$ cat src/rtl/add_serial_sched_if.sv
// Requester-side bundle for the serial adder scheduler:
// per-port request handshake plus the shared result strobe.
interface add_serial_sched_if #(
  parameter int NREQ = 4
);
  logic [NREQ-1:0]   req_valid;
  logic [8*NREQ-1:0] req_a;
  logic [8*NREQ-1:0] req_b;
  logic [NREQ-1:0]   req_ready;
  logic [NREQ-1:0]   rsp_valid;
  logic [7:0]        rsp_sum;

  modport master (
    output req_valid, req_a, req_b,
    input  req_ready, rsp_valid, rsp_sum
  );

  modport slave (
    input  req_valid, req_a, req_b,
    output req_ready, rsp_valid, rsp_sum
  );
endinterface

$ cat src/rtl/add_serial_sched.sv
// Round-robin scheduler sharing one bit-serial adder
// among NREQ requesters; one operation at a time.
module add_serial_sched #(
  parameter int NREQ       = 4,
  parameter int RUN_CYCLES = 8
) (
  input  logic              clk,
  input  logic              rst,
  add_serial_sched_if.slave bus,
  output logic              busy,
  output logic              add_en,
  output logic [7:0]        add_a,
  output logic [7:0]        add_b,
  input  logic [7:0]        add_out
);

  localparam int IW = $clog2(NREQ);
  localparam int CW = $clog2(RUN_CYCLES + 1);

  typedef enum logic [2:0] {
    ARB, START, RUN, CAPT, RESP
  } state_t;

  state_t          state;
  logic [IW-1:0]   last_gnt;
  logic [IW-1:0]   gnt;
  logic [IW-1:0]   win;
  logic [IW-1:0]   cand;
  logic            win_ok;
  logic [CW-1:0]   cnt;
  logic [NREQ-1:0] rsp_valid_q;
  logic [7:0]      rsp_sum_q;
  logic [NREQ-1:0] one;

  assign one = {{(NREQ-1){1'b0}}, 1'b1};

  // first valid port searching upward from last_gnt+1
  always_comb begin
    win    = '0;
    win_ok = 1'b0;
    cand   = '0;
    for (int k = 1; k <= NREQ; k++) begin
      cand = last_gnt + IW'(k);
      if (!win_ok && bus.req_valid[cand]) begin
        win_ok = 1'b1;
        win    = cand;
      end
    end
  end

  assign bus.req_ready =
    (state == ARB && rst && win_ok) ? (one << win) : '0;
  assign bus.rsp_valid = rsp_valid_q;
  assign bus.rsp_sum   = rsp_sum_q;
  assign busy          = (state != ARB);

  always_ff @(posedge clk or negedge rst) begin
    if (!rst) begin
      state       <= ARB;
      cnt         <= '0;
      last_gnt    <= IW'(NREQ - 1);
      gnt         <= '0;
      add_en      <= 1'b0;
      add_a       <= '0;
      add_b       <= '0;
      rsp_sum_q   <= '0;
      rsp_valid_q <= '0;
    end else begin
      add_en      <= 1'b0;
      rsp_valid_q <= '0;
      unique case (state)
        ARB: begin
          if (win_ok) begin
            add_a    <= bus.req_a[{win, 3'b000} +: 8];
            add_b    <= bus.req_b[{win, 3'b000} +: 8];
            gnt      <= win;
            last_gnt <= win;
            add_en   <= 1'b1;
            state    <= START;
          end
        end
        START: begin
          cnt   <= '0;
          state <= RUN;
        end
        RUN: begin
          if (cnt == CW'(RUN_CYCLES - 1)) begin
            cnt    <= '0;
            add_en <= 1'b1;
            state  <= CAPT;
          end else begin
            cnt <= cnt + 1'b1;
          end
        end
        CAPT: begin
          rsp_sum_q   <= add_out;
          rsp_valid_q <= one << gnt;
          state       <= RESP;
        end
        RESP: begin
          state <= ARB;
        end
        default: begin
          state <= ARB;
        end
      endcase
    end
  end

endmodule
$ cat src/flat_wrapper.sv
// flat-port wrapper written by rule: the top's interface ports become plain ports
module add_serial_sched_flat 
#(
  parameter int NREQ       = 4,
  parameter int RUN_CYCLES = 8
)
  (clk, rst, busy, add_en, add_a, add_b, add_out, bus_req_valid, bus_req_a, bus_req_b, bus_req_ready, bus_rsp_valid, bus_rsp_sum);
  add_serial_sched_if #(.NREQ(NREQ)) bus_i ();
  input  logic clk;
  input  logic rst;
  output logic busy;
  output logic add_en;
  output logic [7:0] add_a;
  output logic [7:0] add_b;
  input  logic [7:0] add_out;
  input wire logic [$bits(bus_i.req_valid)-1:0] bus_req_valid;
  input wire logic [$bits(bus_i.req_a)-1:0] bus_req_a;
  input wire logic [$bits(bus_i.req_b)-1:0] bus_req_b;
  output wire logic [$bits(bus_i.req_ready)-1:0] bus_req_ready;
  output wire logic [$bits(bus_i.rsp_valid)-1:0] bus_rsp_valid;
  output wire logic [$bits(bus_i.rsp_sum)-1:0] bus_rsp_sum;
  assign bus_i.req_valid = bus_req_valid;
  assign bus_i.req_a = bus_req_a;
  assign bus_i.req_b = bus_req_b;
  assign bus_req_ready = bus_i.req_ready;
  assign bus_rsp_valid = bus_i.rsp_valid;
  assign bus_rsp_sum = bus_i.rsp_sum;
  add_serial_sched #(.NREQ(NREQ), .RUN_CYCLES(RUN_CYCLES)) u_core (.clk(clk), .rst(rst), .bus(bus_i), .busy(busy), .add_en(add_en), .add_a(add_a), .add_b(add_b), .add_out(add_out));
endmodule
$ cat config.mk
export PLATFORM = asap7
export DESIGN_NAME = add_serial_sched_flat
export DESIGN_NICKNAME = d
export VERILOG_FILES = /design/src/rtl/add_serial_sched_if.sv /design/src/rtl/add_serial_sched.sv /design/src/flat_wrapper.sv
export SDC_FILE = /design/constraint.sdc
export NUM_CORES = 1
export LEC_CHECK = 0
export ABC_AREA = 0
export BUFFER_PORTS_ARGS = -buffer_cell BUFx3_ASAP7_75t_R
export CAP_MARGIN = 20
export CORE_MARGIN = 1
export CORE_UTILIZATION = 50
export CORNER = TC
export CTS_CLUSTER_SIZE = 20
export DETAILED_ROUTE_END_ITERATION = 8
export GPL_ROUTABILITY_DRIVEN = 0
export PLACE_DENSITY = 0.82
export SLEW_MARGIN = 25
export SYNTH_ARGS = -nofsm -noshare
export SYNTH_HDL_FRONTEND = slang
export SYNTH_SLANG_ARGS = --single-unit
export TNS_END_PERCENT = 5
$ cat constraint.sdc
# times in ps, capacitances in fF
create_clock -name clk -period 500 [get_ports clk]
set_input_delay 75 -clock clk [delete_from_list [all_inputs] [get_ports clk]]
set_output_delay 75 -clock clk [all_outputs]
set_load 1 [all_outputs]
==> results of run 1 <==
-- cell families after synthesis --
kind of cell | after synthesis | share of synthesized area
DFF | 40 | 0.4337
and+or+nand+nor | 54 | 0.1380
buffers and inverters | 61 | 0.09383
other | 1 | 0.001251
AOI/OAI and AO/OA | 98 | 0.3286
xor gates and xnor gates | 1 | 0.004587
-- cell usage after synthesis --
cell         count  area share
AO22x1           1      0.0038
OA211x2          1      0.0033
AO32x1           3       0.010
BUFx2           12       0.025
BUFx6f           2      0.0083
TIEHIx1          1      0.0013
NOR3x1           1      0.0046
AOI22x1          1      0.0042
OR5x1            1      0.0033
BUFx3            1      0.0025
INVx1           45       0.056
INVx2            1      0.0017
AO221x1         16       0.067
DFFASRHQNx1     40        0.43
NAND2x1          6       0.015
NOR2x1           3      0.0075
XOR2x2           1      0.0046
OR3x1            5       0.013
AND3x1          27       0.068
AND2x2           9       0.023
OR2x2            2      0.0050
OA22x2          16       0.067
AO21x1          12       0.030
OA21x2          39        0.11
AOI21x1          4       0.013
OAI21x1          5       0.017
-- metrics by stage --
stage | hold WS, ps | std cells | power (uW) | area, um2 | setup slack, ps
CTS | 33.42 | 461 | 581.1 | 47.85 | 44.22
global route | 31.07 | 461 | 602.1 | 47.85 | 29.26
global placement | 55.89 | 453 | 527.7 | 47.14 | 104.1
floorplan | 48.33 | 294 | 446.6 | 36.67 | 171.6
finish | 30.49 | 461 | 581.2 | 47.85 | 39.52
detailed placement | 56.25 | 453 | 531.2 | 47.14 | 101.8
-- per-layer routing --
metal / routed length (um) / vias to the layer above
M1: - / 1143
M2: 287 / 1573
M3: 391 / 271
M4: 102 / 78
M5: 80 / 0
M6: 0 / 0
M7: 0 / -
-- worst min path at each step --
| stage | startpoint | end | slack, ps |
|---|---|---|---|
| after floorplan | rst | u_core.last_gnt[0]$_DFFE_PN1P_ | 48 |
| final | rst | u_core.bus.rsp_sum[4]$_DFFE_PN0P_ | 30 |
| after global placement | u_core.cnt[3]$_DFFE_PN0P_ | u_core.cnt[3]$_DFFE_PN0P_ | 56 |
| after detailed placement | u_core.cnt[3]$_DFFE_PN0P_ | u_core.cnt[3]$_DFFE_PN0P_ | 56 |
| after global routing | rst | u_core.bus.rsp_sum[4]$_DFFE_PN0P_ | 31 |
| after CTS | rst | u_core.bus.rsp_sum[4]$_DFFE_PN0P_ | 33 |
-- layout make-up --
class	instances	area, um2
fillers	397	19.51
well taps	60	1.750
inverters	46	2.027
tie cells	40	1.750
repair buffers	114	9.973
multi-input cells	153	16.48
flip-flops and latches	40	15.16
clock inverters	2	0.1750
clock buffers	6	0.5395
-- power by group through the flow --
stage,Sequential [uW],Clock [uW],Combinational (uW)
after floorplan,182,0,264
after global placement,185,0,343
after detailed placement,185,0,346
after CTS,182,52.5,347
after global routing,184,55.0,363
final,181,52.4,347
-- worst reg2reg max path, stage delays in order, from the launching register on --
cell and delay, ps:
DFFASRHQNx1 84, INVx2 27, AO21x1 26, AO32x1 78, OA21x2 64, AO221x1 39, OA22x2 23
-- sequential cells by signal, indices dropped and copies added (netlist names) --
register              flops
u_core.gnt                2
u_core.bus.rsp_sum        8
u_core.cnt                4
u_core.bus.rsp_valid      4
u_core.add_en             1
u_core.add_b              8
u_core.add_a              8
u_core.last_gnt           2
u_core.state              3
==> summary.md, run 1 <==
| Metric | Value |
|---|---|
| CP Launch Point | `u_core.last_gnt[1]$_DFFE_PN1P_` |
| H-tree levels | `2` |
| Die width | `slightly above 10 um` |
| Post-Syn Area | `between 30 and 40 um2` |
| DRT iter0 DRCs | `slightly above 80` |
| Final ANT Viol Nets | `0` |
| Worst Path Arrival | `around 390 ps` |
| Reg-to-Reg Start | `u_core.last_gnt[1]$_DFFE_PN1P_` |
| Io pins | `between 100 and 150` |
| CP Cell Sequence | `INVx2, AO21x1, AO32x1, OA21x2, AND3x1, BUFx3` |
| Maxcap violations | `0` |
| Net count, final | `478` |
| CP Class | `reg2out` |
| Vias | `between 3k and 4k` |
| First-pass GRT wire length | `approximately 1.3 mm` |
| Clock Power Share | `0.090` |
| FF-to-FF End | `u_core.add_b[3]$_DFFE_PN0P_` |
| # hold bufs at CTS | `0` |
| Post-synthesis cell type count | `26` |
| CTS tree | `done` |
| #FFs+latches synth | `40` |
| CP required | `about 430 ps` |
| R2r setup slk | `144 ps` |
| FP Rows | `30` |
| Slew Limit Headroom | `0.5215` |
| CP Buf/Inv Count | `2` |
| Detail Placement HPWL | `~670 um` |
| Final setup violation count | `0` |
| Die height | `around 10 um` |
| WP depth | `6` |
| N_diodes | `0` |
| Worst Setup End Kind | `primary output` |
| Largest net degree at the start of global routing | `45` |
| Sw Ratio | `0.3809` |
| Core area | `a little under 70 um2` |
| Leak pwr | `roughly 0.035 uW` |
| GRT Max-Usage Layer | `M2` |
| Setup crit end | `bus_req_ready[3]` |
| GR Util All Layers | `0.09732` |
| Fin util | `0.7104` |
| CTS Buffer Depth | `2` |
| DR WL/cell | `approximately 1.9 um` |
| Fin crit share | `0.9210` |
| DRC violations left | `0` |
| Worst Path Max Fanout | `18` |
| Final hold vios | `0` |
| Starting Density | `0.5190` |
| Global route total overflow | `0` |
| Crit-path max cell delay | `~84 ps` |
| Post-CTS sizing | `0` |
| WL final | `between 800 and 900 um` |
| Logic gate share of total power | `0.598` |
| Internal power | `359.8 uW` |
| Final Max Tran Viols | `0` |
| DRT Pass-1 Iters | `6` |
| Final min period | `460.5 ps` |
| Worst-skew pair later-pin latency | `56 ps` |
| Clock sink count | `40` |
| R2R cell count | `6` |
| Post-CTS Setup Bufs | `0` |
| DIE AREA | `107.4 um2` |
| Sequential Power Share | `0.312` |
| Maximum VDD drop | `about 3 mV` |
| Ys Warns | `1` |
| Grt M4 use | `0.02454` |
| Area delta synth->final | `36.86%` |
| Worst-margin pin slew | `around 150 ps` |
| CP top delay family | `compound AO/OA/AOI/OAI gates` |
| Fmax | `~2200 MHz` |
| RSZ-0062 raised after global routing | `false` |
| Startpoint Class | `register` |
| Max Clock Skew | `between 5 and 6 ps` |
| Grt M3 use | `0.1853` |
| Commonest non-fill, non-tap cells in the layout | `BUFx3 (114), INVx1 (45), DFFASRHQNx1 (40), TIEHIx1 (40), OA21x2 (39)` |
| Vias per cell | `between 6 and 7` |
| CTS clk-pin slew, worst paths | `39 ps` |
| Sequential fraction of the synthesis area | `0.4337` |
| Synth Instances | `255` |
| Syn Area/Cell | `between 0.1 and 0.15 um2` |
| Hold Crit Class | `in2async` |
| PD cells | `around 12000 nW/um2` |
| Setup TNS | `0 ps` |
| I/O Buffers | `roughly 110` |
| M2 Usage GRT | `0.2152` |
| Root Buffer | `BUFx2` |
| Share of layout cells above drive strength 1 | `0.4763` |
| Commonest non-fill, non-tap cell in the layout | `BUFx3` |
| NetSw | `roughly 220 uW` |
| CTS Buf Count | `5` |
| Vias in the first global route | `between 2k and 3k` |
| Outcome | `finished clean` |
| Max stage delay cell, worst path | `DFFASRHQNx1` |
Power figures use the tool's default switching activity.
==> run 2: changes to the inputs <==
CTS_BUF_LIST = BUFx16f_ASAP7_75t_R   (was not set)
==> run 2 against run 1 <==
Combinational power is essentially flat. Die area did not move. Register-to-register slack improved by 6 ps. Worst setup slack better by 25 ps. Cell area up 2.3%. Total power rose by 11%. Via count decreased by 0.49%. Non-clock buffer count did not move.
==> summary.md, run 2 (synthesis gave the netlist of run 1 again) <==
| Metric | Value |
|---|---|
| Outcome | `finished clean` |
| Detail Placement HPWL | `~670 um` |
| FP Rows | `30` |
| CTS Buf Count | `5` |
| CTS clk-pin slew, worst paths | `about 12 ps` |
| CP Buf/Inv Count | `2` |
| CP required | `425 ps` |
| M2 Wirelength | `297 um` |
| R2R cell count | `6` |
| Final Cell Area | `about 49 um2` |
| Worst-skew pair later-pin latency | `between 40 and 50 ps` |
| Maximum VDD drop | `between 3 and 4 mV` |
| M4 wire len | `around 94 um` |
| Max stage delay cell, worst path | `AO32x1` |
| Crit-path max cell delay | `roughly 78 ps` |
| Vias | `3050` |
| CTS tree | `done` |
| Worst Path Arrival | `361 ps` |
| Fin crit share | `0.8711` |
| DIE AREA | `107.4 um2` |
| DR WL/cell | `around 1.9 um` |
| Final Max Tran Viols | `0` |
| Share of layout cells above drive strength 1 | `0.4763` |
| Starting Density | `0.5190` |
| Global route total overflow | `0` |
| Vias per cell | `between 6 and 7` |
| Worst Setup Slack, final | `64.44 ps` |
| Root Buffer | `BUFx16f` |
| Die width | `between 10 and 15 um` |
| Commonest non-fill, non-tap cells in the layout | `BUFx3 (114), INVx1 (45), DFFASRHQNx1 (40), TIEHIx1 (40), OA21x2 (39)` |
| Maxcap violations | `0` |
| Setup crit end | `bus_req_ready[3]` |
| M3 wire length | `391 um` |
| CP top delay family | `compound AO/OA/AOI/OAI gates` |
| CP Launch Point | `u_core.last_gnt[1]$_DFFE_PN1P_` |
| WP depth | `6` |
| Core area | `67.36 um2` |
| H-tree levels | `2` |
| Worst-margin pin slew | `~150 ps` |
| Vias in the first global route | `approximately 2.8k` |
| Hold Crit Class | `in2async` |
| Leak pwr | `between 0.03 and 0.04 uW` |
| PD cells | `about 13000 nW/um2` |
| Net count, final | `around 480` |
| Final min period | `around 440 ps` |
| Post-CTS Setup Bufs | `0` |
| Commonest non-fill, non-tap cell in the layout | `BUFx3` |
| I/O Buffers | `111` |
| Io pins | `around 110` |
| Largest net degree at the start of global routing | `45` |
| DRT Pass-1 Iters | `4` |
| Final setup violation count | `0` |
| Placed cell areas | `between 40 and 50 um2` |
| CTS Buffer Depth | `2` |
| Die height | `between 10 and 15 um` |
| DRC violations left | `0` |
| First-pass GRT wire length | `1.347 mm` |
| Fmax | `about 2300 MHz` |
| Worst Path Max Fanout | `18` |
| Dpl ws | `101.8 ps` |
| RSZ-0062 raised after global routing | `false` |
| Area delta synth->final | `40.07%` |
| Final ANT Viol Nets | `0` |
| Reg-to-Reg Start | `u_core.last_gnt[1]$_DFFE_PN1P_` |
| # hold bufs at CTS | `0` |
| Setup TNS | `0 ps` |
| Final hold vios | `0` |
| CP Class | `reg2out` |
| Max Clock Skew | `2.788 ps` |
| GR Util All Layers | `0.09732` |
| WL final | `863 um` |
| DR top layer | `M5` |
| FF-to-FF End | `u_core.add_b[3]$_DFFE_PN0P_` |
| DRT iter0 DRCs | `100` |
| Startpoint Class | `register` |
| Worst Setup End Kind | `primary output` |
| Slew Limit Headroom | `0.5307` |
| R2r setup slk | `149 ps` |
| N_diodes | `0` |
| CP Cell Sequence | `INVx2, AO21x1, AO32x1, OA21x2, AND3x1, BUFx3` |
| Post-CTS sizing | `0` |
| Clock sink count | `40` |
run 2: cell types whose count changed in the layout (fill, tap and decap cells not counted), sizes merged:
cell / delta
BUF: -1
INV: +1
run 2: how the worst min path moves through the flow:
stage / cells after the start / slack (ps) / to
6_report: 1 / 51 / u_core.bus.rsp_sum[4]$_DFFE_PN0P_
5_1_grt: 1 / 55 / u_core.bus.rsp_sum[4]$_DFFE_PN0P_
4_1_cts: 1 / 55 / u_core.bus.rsp_sum[4]$_DFFE_PN0P_
3_5_place_dp: 1 / 56 / u_core.cnt[3]$_DFFE_PN0P_
3_3_place_gp: 1 / 56 / u_core.cnt[3]$_DFFE_PN0P_
2_1_floorplan: 0 / 48 / u_core.last_gnt[0]$_DFFE_PN1P_
run 2: stage by stage:
stage,power [uW],std cells,hold slack [ps],util
final,642.6,461,51.50,0.7271
after global routing,664.1,461,55.45,0.7271
after CTS,643.3,461,54.55,0.7271
after detailed placement,531.2,453,56.25,0.6998
after global placement,527.7,453,55.89,0.6998
after floorplan,446.6,294,48.33,-
run 2: metal layers:
| metal | vias up | GRT usage |
|---|---|---|
| M7 | - | 0 |
| M6 | 0 | 0 |
| M5 | 0 | 0.05687 |
| M4 | 77 | 0.01897 |
| M3 | 263 | 0.1861 |
| M2 | 1567 | 0.2173 |
| M1 | 1143 | - |
run 2: power breakdown:
| part | internal [uW] | total, uW | switching [uW] | leakage [uW] |
|---|---|---|---|---|
| combinational | 184 | 347 | 163 | 0.0272 |
| clock | 71.6 | 112 | 40.1 | 0.00281 |
| sequential | 158 | 184 | 25.2 | 0.00694 |
| total | 414 | 643 | 228 | 0.0370 |
run 2: final cells by class:
class                           count  area [um2]
Tap cell                           60       1.750
Inverter                           46       2.027
Clock inverter                      3      0.2333
Timing Repair Buffer              114       9.973
Sequential cell                    40       15.16
Clock buffer                        5       1.604
Fill cell                         388       18.39
Multi-Input combinational cell    153       16.48
Tie cell                           40       1.750
==> run 3: changes to the inputs <==
MAX_ROUTING_LAYER = M5   (was not set)
==> run 3 against run 2 <==
Sequential power is essentially flat. Largest cell class unchanged. Register-to-register slack is essentially flat. Combinational power is essentially flat. Clock skew shrank 0.095 ps. Die area is the same. Core utilization is the same. Worst setup slack lost 0.61 ps. Sequential cell count is the same.
==> summary.md, run 3 (synthesis gave the netlist of run 1 again) <==
| Metric | Value |
|---|---|
| Final Max Tran Viols | `0` |
| Non-Filler Instances | `461` |
| Worst Path Arrival | `around 360 ps` |
| WL final | `around 870 um` |
| Setup TNS | `0 ps` |
| Die height | `10.36 um` |
| DRT iter0 DRCs | `slightly above 100` |
| CTS Buf Count | `5` |
| Share of layout cells above drive strength 1 | `0.4763` |
| RSZ-0062 raised after global routing | `false` |
| Final min period | `approximately 440 ps` |
| I/O Buffers | `111` |
| R2r setup slk | `149 ps` |
| Core area | `between 60 and 70 um2` |
| Max Clock Skew | `between 2 and 3 ps` |
| Post-CTS sizing | `0` |
| Maxcap violations | `0` |
| Vias per cell | `6.848` |
| PD cells | `~13000 nW/um2` |
| # hold bufs at CTS | `0` |
| M3 wire length | `403 um` |
| DIE AREA | `107.4 um2` |
| Largest net degree at the start of global routing | `45` |
| Final ANT Viol Nets | `0` |
| Fmax | `2293 MHz` |
| Starting Density | `0.5190` |
| CP Class | `reg2out` |
| Worst Path Max Fanout | `18` |
| DRT Pass-1 Iters | `4` |
| Area delta synth->final | `40.07%` |
| Detail Placement HPWL | `between 600 and 700 um` |
| Final Cell Area | `between 40 and 50 um2` |
| Post-Place Cells | `453` |
| M4 wire len | `approximately 77 um` |
| CTS clk-pin slew, worst paths | `around 12 ps` |
| Clock sink count | `40` |
| Worst-margin pin slew | `154.9 ps` |
| CTS tree | `done` |
| Vias in the first global route | `approximately 2.9k` |
| Final hold vios | `0` |
| DR WL/cell | `about 1.9 um` |
| CP required | `approximately 430 ps` |
| Leak pwr | `roughly 0.037 uW` |
| Hold Crit Class | `in2async` |
| Vias | `between 3k and 4k` |
| FP Rows | `30` |
| Reg-to-Reg Start | `u_core.last_gnt[1]$_DFFE_PN1P_` |
| CP Launch Point | `u_core.last_gnt[1]$_DFFE_PN1P_` |
| Placed cell areas | `between 40 and 50 um2` |
| Root Buffer | `BUFx16f` |
| R2R cell count | `6` |
| M2 Wirelength | `about 320 um` |
| CTS Buffer Depth | `2` |
| Post-CTS Setup Bufs | `0` |
| Maximum VDD drop | `4.161 mV` |
| Commonest non-fill, non-tap cells in the layout | `BUFx3 (114), INVx1 (45), DFFASRHQNx1 (40), TIEHIx1 (40), OA21x2 (39)` |
| N_diodes | `0` |
| GR Util All Layers | `0.1282` |
| Final setup violation count | `0` |
| DRC violations left | `0` |
| Pwr Total | `approximately 640 uW` |
| First-pass GRT wire length | `roughly 1.4 mm` |
| Commonest non-fill, non-tap cell in the layout | `BUFx3` |
| Global route total overflow | `0` |
| Outcome | `finished clean` |
| Fin crit share | `0.8723` |
| Io pins | `between 100 and 150` |
| H-tree levels | `2` |
| Net count, final | `about 480` |
| FF-to-FF End | `u_core.add_b[0]$_DFFE_PN0P_` |
| Die width | `10.36 um` |
| Worst Setup End Kind | `primary output` |
| Startpoint Class | `register` |
| Worst-skew pair later-pin latency | `about 41 ps` |
| Slew Limit Headroom | `0.5160` |
==> run 3: cell counts in the layout (fill, tap and decap cells not counted) <==
No cell type changed its count.
==> run 3: metrics by stage <==
stage               utilization  hold WS (ps)  setup slack, ps
CTS                      0.7271         53.52            67.76
global placement         0.6998         55.89            104.0
detailed placement       0.6998         56.25            102.7
global route             0.7271         52.02            53.69
floorplan                     -         48.33            171.6
finish                   0.7271         47.58            63.83
==> run 3: power by group <==
part           internal (uW)  switching [uW]  leakage [uW]  total, uW
combinational            184             164        0.0272        348
sequential               158            25.4       0.00694        184
clock                   71.5            40.4       0.00281        112
==> run 3: routing by layer <==
layer / global-route usage / share of wire / vias up
M1: - / - / 1143
M2: 0.2245 / 0.36 / 1662
M3: 0.1830 / 0.46 / 273
M4: 0.02269 / 0.088 / 79
M5: 0.05571 / 0.089 / 0
M6: - / 0 / 0
M7: - / 0 / -
==> run 3: how the worst max path moves through the flow <==
stage          slack [ps]                to  cells after the start
2_1_floorplan         172  bus_req_ready[2]                      5
3_3_place_gp          104  bus_req_ready[3]                      7
3_5_place_dp          103  bus_req_ready[3]                      7
4_1_cts                68  bus_req_ready[3]                      6
5_1_grt                54  bus_req_ready[3]                      6
6_report               64  bus_req_ready[3]                      6
==> run 3: critical path: stages, from the launching register on <==
cell         delay, ps
DFFASRHQNx1         75
INVx2               27
AO21x1              26
AO32x1              76
OA21x2              60
AND3x1              30
BUFx3               18
==> run 3: area by class of cell <==
class	instances	area [um2]
timing repair buffer	114	9.973
clock buffer	5	1.604
tie	40	1.750
tap	60	1.750
inverter	46	2.027
multi-input combinational	153	16.48
fill	390	18.39
clock inverter	3	0.2333
sequential	40	15.16
